==> config.mk <==
export PLATFORM = ihp-sg13g2
export DESIGN_NAME = x_uart_rx
export DESIGN_NICKNAME = d
export VERILOG_FILES = /design/src/rtl/x_uart_pkg.sv /design/src/rtl/x_sync.sv /design/src/rtl/x_uart_rx.sv
export SDC_FILE = /design/constraint.sdc
export NUM_CORES = 1
export LEC_CHECK = 0
export BUFFER_PORTS_ARGS = -buffer_cell sg13g2_buf_2
export CORE_ASPECT_RATIO = 2
export CORE_MARGIN = 35
export CORE_UTILIZATION = 35
export CTS_CLUSTER_DIAMETER = 150
export CTS_CLUSTER_SIZE = 5
export DETAILED_ROUTE_END_ITERATION = 10
export GPL_TIMING_DRIVEN = 0
export HOLD_SLACK_MARGIN = 0.05
export PLACE_DENSITY = 0.63
export SLEW_MARGIN = 30
export SYNTH_ARGS = -nofsm -noshare
export SYNTH_HDL_FRONTEND = slang
export SYNTH_SLANG_ARGS = --single-unit
==> constraint.sdc <==
create_clock -name i_clk -period 1.1 [get_ports i_clk]
set_input_delay 0.055 -clock i_clk [delete_from_list [all_inputs] [get_ports i_clk]]
set_output_delay 0.055 -clock i_clk [all_outputs]
set_load 0.02 [all_outputs]
==> src/rtl/x_uart_pkg.sv <==
// Shared UART types and constants for the receive path (and the future transmit path).
package x_uart_pkg;

  localparam int UART_DATA_BITS = 8;

  typedef enum logic [2:0] {IDLE, START, DATA, STOP, BREAK} uart_rx_state_t;

endpackage

==> src/rtl/x_sync.sv <==
// Purpose: STAGES-deep single-bit synchroniser with a parameterised reset value.
// Latency: STAGES i_clk cycles from i_d to o_q.
// Backpressure: none; samples every cycle.
module x_sync #(
  parameter int   STAGES  = 2,
  parameter logic RST_VAL = 1'b1
) (
  input  logic i_clk,
  input  logic i_rst,
  input  logic i_d,
  output logic o_q
);

  if (STAGES < 2) begin : g_stages_chk
    $error("x_sync: STAGES must be >= 2");
  end

  logic [STAGES-1:0] q;

  always_ff @(posedge i_clk or posedge i_rst) begin
    if (i_rst) q <= {STAGES{RST_VAL}};
    else       q <= {q[STAGES-2:0], i_d};
  end

  assign o_q = q[STAGES-1];

endmodule

==> src/rtl/x_uart_rx.sv <==
// Purpose: 8N1 LSB-first UART receiver producing one-cycle byte / framing-error strobes.
// Latency: o_valid SYNC_STAGES + 9.5*CLKS_PER_BIT + 1 cycles after the falling start edge.
// Backpressure: none; every strobe must be consumed by the downstream stage.
module x_uart_rx
  import x_uart_pkg::*;
#(
  parameter int CLKS_PER_BIT = 87,
  parameter int SYNC_STAGES  = 2
) (
  input  logic                      i_clk,
  input  logic                      i_rst,
  input  logic                      i_rx,
  output logic                      o_valid,
  output logic [UART_DATA_BITS-1:0] o_data,
  output logic                      o_frame_err
);

  if (CLKS_PER_BIT < 4) begin : g_cpb_chk
    $error("x_uart_rx: CLKS_PER_BIT must be >= 4");
  end
  if (SYNC_STAGES < 2) begin : g_sync_chk
    $error("x_uart_rx: SYNC_STAGES must be >= 2");
  end

  localparam int CW = $clog2(CLKS_PER_BIT);
  localparam int IW = $clog2(UART_DATA_BITS);
  localparam logic [CW-1:0] CNT_BIT  = CW'(CLKS_PER_BIT - 1);
  localparam logic [CW-1:0] CNT_HALF = CW'(CLKS_PER_BIT / 2 - 1);
  localparam logic [IW-1:0] IDX_LAST = IW'(UART_DATA_BITS - 1);

  logic rx_s;

  x_sync #(
    .STAGES (SYNC_STAGES),
    .RST_VAL(1'b1)
  ) u_sync (
    .i_clk(i_clk),
    .i_rst(i_rst),
    .i_d  (i_rx),
    .o_q  (rx_s)
  );

  uart_rx_state_t            state, state_nxt;
  logic [CW-1:0]             cnt, cnt_nxt;
  logic [IW-1:0]             idx, idx_nxt;
  logic [UART_DATA_BITS-1:0] shift, shift_nxt;
  logic [UART_DATA_BITS-1:0] data_nxt;
  logic                      valid_nxt, ferr_nxt;
  logic                      cnt_zero;

  assign cnt_zero = (cnt == '0);

  always_ff @(posedge i_clk or posedge i_rst) begin
    if (i_rst) begin
      state       <= IDLE;
      cnt         <= '0;
      idx         <= '0;
      shift       <= '0;
      o_data      <= '0;
      o_valid     <= 1'b0;
      o_frame_err <= 1'b0;
    end else begin
      state       <= state_nxt;
      cnt         <= cnt_nxt;
      idx         <= idx_nxt;
      shift       <= shift_nxt;
      o_data      <= data_nxt;
      o_valid     <= valid_nxt;
      o_frame_err <= ferr_nxt;
    end
  end

  // Counter reloads place every sample at the middle of a bit cell.
  always_comb begin
    state_nxt = state;
    cnt_nxt   = cnt;
    idx_nxt   = idx;
    shift_nxt = shift;
    data_nxt  = o_data;
    valid_nxt = 1'b0;
    ferr_nxt  = 1'b0;
    case (state)
      IDLE: begin
        if (!rx_s) begin
          state_nxt = START;
          cnt_nxt   = CNT_HALF;
        end
      end
      START: begin
        if (!cnt_zero) begin
          cnt_nxt = cnt - 1'b1;
        end else if (rx_s) begin
          state_nxt = IDLE;
        end else begin
          state_nxt = DATA;
          idx_nxt   = '0;
          cnt_nxt   = CNT_BIT;
        end
      end
      DATA: begin
        if (!cnt_zero) begin
          cnt_nxt = cnt - 1'b1;
        end else begin
          shift_nxt = {rx_s, shift[UART_DATA_BITS-1:1]};
          cnt_nxt   = CNT_BIT;
          if (idx == IDX_LAST) state_nxt = STOP;
          else                 idx_nxt   = idx + 1'b1;
        end
      end
      STOP: begin
        if (!cnt_zero) begin
          cnt_nxt = cnt - 1'b1;
        end else if (rx_s) begin
          state_nxt = IDLE;
          valid_nxt = 1'b1;
          data_nxt  = shift;
        end else begin
          state_nxt = BREAK;
          ferr_nxt  = 1'b1;
        end
      end
      BREAK: begin
        // A held-low line stays here so it reports only one framing error.
        if (rx_s) state_nxt = IDLE;
      end
      default: state_nxt = IDLE;
    endcase
  end

endmodule

==> results_dict.tcl, run 1 <==
set metrics [dict create \
    status "finished with violations" \
    failed_checks "setup timing" \
    grt-ovfl-total 0 \
    grt_max_degree 9 \
    clock_sinks 33 \
    rr_startpoint "cnt[4]" \
    mostFrequentLayoutCells "28 x dfrbpq_1, 23 x buf_1, 20 x buf_2, 17 x inv_1, 17 x mux2_1" \
    postRouteAntennaNets 0 \
    drive_gt1_share_pct 25.0 \
    gp_congestion 0.494 \
    io_buffers 12 \
    maxSlewHeadroom_pct 90.6 \
    critPathKind "reg -> reg" \
    setup_tns_ns -0.214 \
    dr_wl_metal3_microns 1910 \
    crit_family "simple AND/OR/NAND/NOR gates" \
    synthTopCellsByArea "dfrbpq_1 56%, mux2_1 11%, o21ai_1 3.8%, nor2_1 2.8%, nand3_1 2.5%" \
    syn_to_final_growth_pct 22.5 \
    max_stage_delay_ns 0.28 \
    maxCapViolCount 0 \
    vias 1328 \
    drc_errors 0 \
    hold_viol 0 \
    yosys.area.top_type "dfrbpq_1" \
    die_area_sq_mm 0.0265 \
    rsz0062_at_grt "yes" \
    start_kind "flop" \
    antenna_found_initial 0 \
    p_sw_uw 769 \
    clk_latency_ns 0.22 \
    ir_drop_v 0.00676 \
    ys_warn_count 1 \
    max_freq_mhz 878 \
    metal2_length_microns 3140 \
    critical_path.cell_chain "or4_2 > nor4_2 > buf_4 > buf_8 > mux2_1" \
    arrival_ns 1.24 \
    dp_hpwl_microns 4080 \
    startpoint "cnt[4]" \
    cts_inserted_buffers 9 \
    stdcell_count 208 \
    std_cell_rows 33 \
    syn_inst 146 \
    syn-num-nets 149 \
    n_fill_cell 480 \
    die_x_microns 134 \
    mostFrequentLayoutCell "dfrbpq_1" \
    routed_wl_microns 5580 \
    fin_crit_sh_pct 104 \
    endpoint "shift[1]" \
    grt_pass1_wl_microns 8660 \
    power_leakage_uw 0.297 \
    tap_cells 0 \
    cts-root-buf "buf_4" \
    ys_seq_area_share_pct 56.4 \
    drtIter0Drc 101 \
    hold_path_startpoint "u_sync.q[0]" \
    final_util_pct 44.1 \
    worst_slew_pin_slew_ns 0.236 \
    p_int_uw 2480 \
    p_total_uw 3250 \
    min_period_ns 1.14 \
    reg2reg_to "shift[1]" \
    h-tree-depth 3 \
    ys_ff_latch 33 \
    power.share.clock_pct 18.7 \
    combPwrFrac_pct 20.7 \
    path_buf_inv 2 \
    grt_usage_pct 2.98 \
    reg2reg_depth 5 \
    cts.reportedPaths.clkPinSlew_ns 0.04 \
    syn_area_sq_mm 0.00286 \
    synth_top_area_share_pct 56.4 \
    slowest_stage "or4_2" \
    clockBufferDepth 2 \
    die_y_microns 198 \
    crit_fanout 4 \
    grt_pass1_vias 1304 \
    synth_area_per_cell_sq_um 19.6 \
    cp-end-kind "flop" \
    core-area_sq_mm 0.00796 \
    skew_ns 0.00565 \
    drv_fanout 0 \
    dr.max_layer_used "Metal4" \
    finalSetupViolCount 7 \
    diodes 0 \
    worstPathRequired_ns 1.20 \
    reg2reg_slack_ns -0.04 \
    avgViaCountPerCell 6.38 \
    cts_tree "built" \
    seqPwrFrac_pct 60.6 \
    nets 206 \
    wl_metal4_microns 527 \
    hold_path_class "reg -> reg" \
    dp.cells 169 \
    synthDistinctLibCells 28 \
    crit_cells 5 \
    first_pass_iters 4 \
    setup_ws_ns -0.0388 \
    final-max-slew-violation-count 0 \
    wl_per_cell_microns 26.8 \
    netSwitchingFraction_pct 23.7 \
    initial_core_util_pct 36.0 \
    cellPowerDensity_mw_per_mm2 925 \
    pre_cts_ws_ns -0.382 \
    io_pins 13 \
]
==> flip-flops by register name (all words and copies together), names as in the netlist <==
signal and flops:
shift 8, idx 3, o_data 8, o_valid 1, state 3, cnt 7, o_frame_err 1, u_sync.q 2
==> power groups by stage <==
stage	logic [uW]	registers, uW	clock network (uW)
after floorplan	378	1950	0
after global routing	746	1980	672
after CTS	609	1960	625
after global placement	461	1990	0
final	673	1970	607
after detailed placement	513	1970	0
==> cells by family after synthesis <==
logic type / Yosys count / share of synthesized area (%)
DFF: 33 / 56.4
muxes: 17 / 10.8
AOI/OAI and AO/OA: 28 / 10.1
buffers and inverters: 14 / 3.80
and+or+nand+nor: 54 / 18.9
==> layout make-up <==
type	count	area [sq um]	share of cell area, %
inverter	10	54.4	1.55
timing repair buffer	47	470	13.4
sequential	33	1630	46.3
clock buffer	9	131	3.72
clock inverter	7	38.1	1.09
buffer	3	30.8	0.879
multi-input combinational	99	1160	33.0
==> synth_stat cells, drive strengths merged <==
master and n:
o21ai 12, dfrbpq 33, nand2 5, nor3 7, nand3b 1, nor2b 2
and3 2, a21o 4, or3 2, or2 3, nand3 8, inv 10
nor2 11, a22oi 3, nand2b 4, buf 4, mux2 17, nand4 2
and2 3, a21oi 6, a221oi 3, nor4 2, or4 2
==> how the worst min path moves through the flow <==
stage / end / slack, ns / cells past startpoint
finish: u_sync.q[1] / 0.19 / 0
global route: u_sync.q[1] / 0.21 / 0
CTS: u_sync.q[1] / 0.20 / 0
detailed placement: u_sync.q[0] / 0.17 / 2
global placement: u_sync.q[0] / 0.16 / 2
floorplan: u_sync.q[0] / 0.11 / 1
==> through the flow <==
stage,area [sq um],hold slack [ns]
floorplan,2860,0.106
global placement,2970,0.165
detailed placement,3050,0.167
CTS,3410,0.196
global route,3510,0.207
finish,3510,0.195
==> what timing repair did <==
action	4_1_cts	5_1_grt
endpoints found under the hold margin	1	0
pin swaps	9	10
setup buffers	17	9
gates resized for setup	17	9
hold buffers	1	0
cloned	0	0
endpoints found under the setup margin	28	26
==> layer usage <==
layer / vias to the layer above / track usage [%]
Metal5: - / 0
Metal4: 0 / 0.256
Metal3: 73 / 3.47
Metal2: 585 / 8.82
Metal1: 670 / -
Note: power is estimated with default switching activity, not from simulation.
==> run 2, diff against run 1 <==
--- a/config.mk
+++ b/config.mk
@@ -12,7 +12,6 @@
 export CTS_CLUSTER_DIAMETER = 150
 export CTS_CLUSTER_SIZE = 5
 export DETAILED_ROUTE_END_ITERATION = 10
-export GPL_TIMING_DRIVEN = 0
 export HOLD_SLACK_MARGIN = 0.05
 export PLACE_DENSITY = 0.63
 export SLEW_MARGIN = 30
==> run 2 against run 1 <==
Compared with the run above:
- the flow now finishes without violations
- power fell by 1.9%
- first-iteration DRC count decreased by 26%
- core utilization fell by 1.8 points
- setup slack better by 0.077 ns
==> results_dict.tcl, run 2 (synthesis results as in run 1) <==
set metrics [dict create \
    drive_gt1_share_pct 19.2 \
    clk_latency_ns 0.22 \
    fin_area_sq_mm 0.00337 \
    nets 201 \
    hold_viol 0 \
    mostFrequentLayoutCell "dfrbpq_1" \
    drv_fanout 0 \
    wl_per_cell_microns 25.5 \
    syn_to_final_growth_pct 17.5 \
    grt_usage_pct 2.83 \
    diodes 0 \
    clockBufferDepth 2 \
    n_fill_cell 490 \
    crit_fanout 4 \
    max_stage_delay_ns 0.27 \
    ir_drop_v 0.0104 \
    grt-ovfl-total 0 \
    setup_ws_ns 0.0386 \
    finalSetupViolCount 0 \
    drc_errors 0 \
    critPathKind "reg -> reg" \
    largestRegisters "o_data x8, shift x8, cnt x7" \
    max_freq_mhz 942 \
    io_buffers 12 \
    cts_inserted_buffers 9 \
    h-tree-depth 3 \
    hold_path_class "in -> async" \
    skew_ns 0.00423 \
    dp_hpwl_microns 4090 \
    cts-root-buf "buf_4" \
    final-max-slew-violation-count 0 \
    initial_core_util_pct 36.0 \
    routed_wl_microns 5170 \
    die_x_microns 134 \
    drtIter0Drc 75 \
    worstPathRequired_ns 1.21 \
    mostFrequentLayoutCells "31 x dfrbpq_1, 26 x buf_1, 18 x buf_2, 17 x inv_1, 17 x mux2_1" \
    die_area_sq_mm 0.0265 \
    arrival_ns 1.17 \
    io_pins 13 \
    dp.cells 184 \
    cts.reportedPaths.clkPinSlew_ns 0.04 \
    antenna_found_initial 0 \
    min_period_ns 1.06 \
    grt_pass1_wl_microns 8200 \
    rsz0062_at_grt "yes" \
    tap_cells 0 \
    die_y_microns 198 \
    maxCapViolCount 0 \
    worst_slew_pin_slew_ns 0.228 \
    placed_cell_area_sq_mm 0.00314 \
    vias 1277 \
    grt_max_degree 9 \
    pre_cts_ws_ns 0.0152 \
    postRouteAntennaNets 0 \
    slowest_stage "or4_2" \
    maxSlewHeadroom_pct 90.9 \
    first_pass_iters 4 \
    stdcell_count 203 \
    cts_tree "built" \
    start_kind "flop" \
    grt_pass1_vias 1252 \
    clock_sinks 33 \
    critical_path.cell_chain "or4_2 > o21ai_1 > a221oi_1 > a21o_1" \
    cp-end-kind "flop" \
    avgViaCountPerCell 6.29 \
    core-area_sq_mm 0.00796 \
    fin_crit_sh_pct 96.5 \
    status "finished, final reports clean" \
    power_leakage_uw 0.303 \
    cellPowerDensity_mw_per_mm2 946 \
    std_cell_rows 33 \
    reg2reg_depth 4 \
    gp_congestion 0.492 \
]
run 2: timing repair:
action,in CTS,in global routing
gates cloned,0,0
pin swaps,0,8
setup buffers,0,2
resized for setup,1,10
setup endpoints to repair,1,21
hold buffers,1,0
endpoints found under the hold margin,1,0
run 2: layer usage:
metal / wire length, microns / global-route usage [%]
Metal2: 3000 / 7.93
Metal3: 1980 / 3.66
Metal4: 192 / 0.222
Metal5: 0 / 0
run 2: final cells by class:
| class | count | area (sq um) | share of cell area, % |
|---|---|---|---|
| Clock inverter | 7 | 38.1 | 1.13 |
| Clock buffer | 9 | 131 | 3.88 |
| Timing Repair Buffer | 45 | 368 | 10.9 |
| Inverter | 10 | 54.4 | 1.62 |
| Multi-Input combinational cell | 99 | 1150 | 34.3 |
| Sequential cell | 33 | 1620 | 48.1 |
run 2: per-stage QoR:
step / setup TNS (ns) / hold slack (ns) / utilization, % / total power (uW)
global placement: 0 / 0.166 / 39.4 / 2530
finish: 0 / 0.147 / 42.3 / 3180
floorplan: 0 / 0.106 / - / 2330
detailed placement: 0 / 0.165 / 39.4 / 2560
CTS: 0 / 0.166 / 41.7 / 3160
global route: -0.0308 / 0.161 / 42.3 / 3330
run 2: final timing paths:
| path | from | end | slack [ns] |
|---|---|---|---|
| worst max-delay path | cnt[3] | cnt[1] | 0.04 |
| worst min-delay path | i_rst | state[2] | 0.15 |
| worst max register to register | cnt[3] | cnt[1] | 0.04 |
| worst min register to register | u_sync.q[0] | u_sync.q[1] | 0.20 |
| max in group asynchronous | i_rst | state[1] | 0.65 |
| min in group i_clk | u_sync.q[0] | u_sync.q[1] | 0.20 |
run 2: worst max-delay path: cells and delay by family (launching register included):
| family | cells | cell delay, ns |
|---|---|---|
| AOI/OAI and AO/OA | 3 | 0.49 |
| DFF | 1 | 0.19 |
| and+or+nand+nor | 1 | 0.27 |
run 2: power breakdown:
| group | switching, uW | internal (uW) | total (uW) |
|---|---|---|---|
| registers | 92.2 | 1840 | 1930 |
| logic | 381 | 271 | 652 |
| clock network | 282 | 318 | 600 |
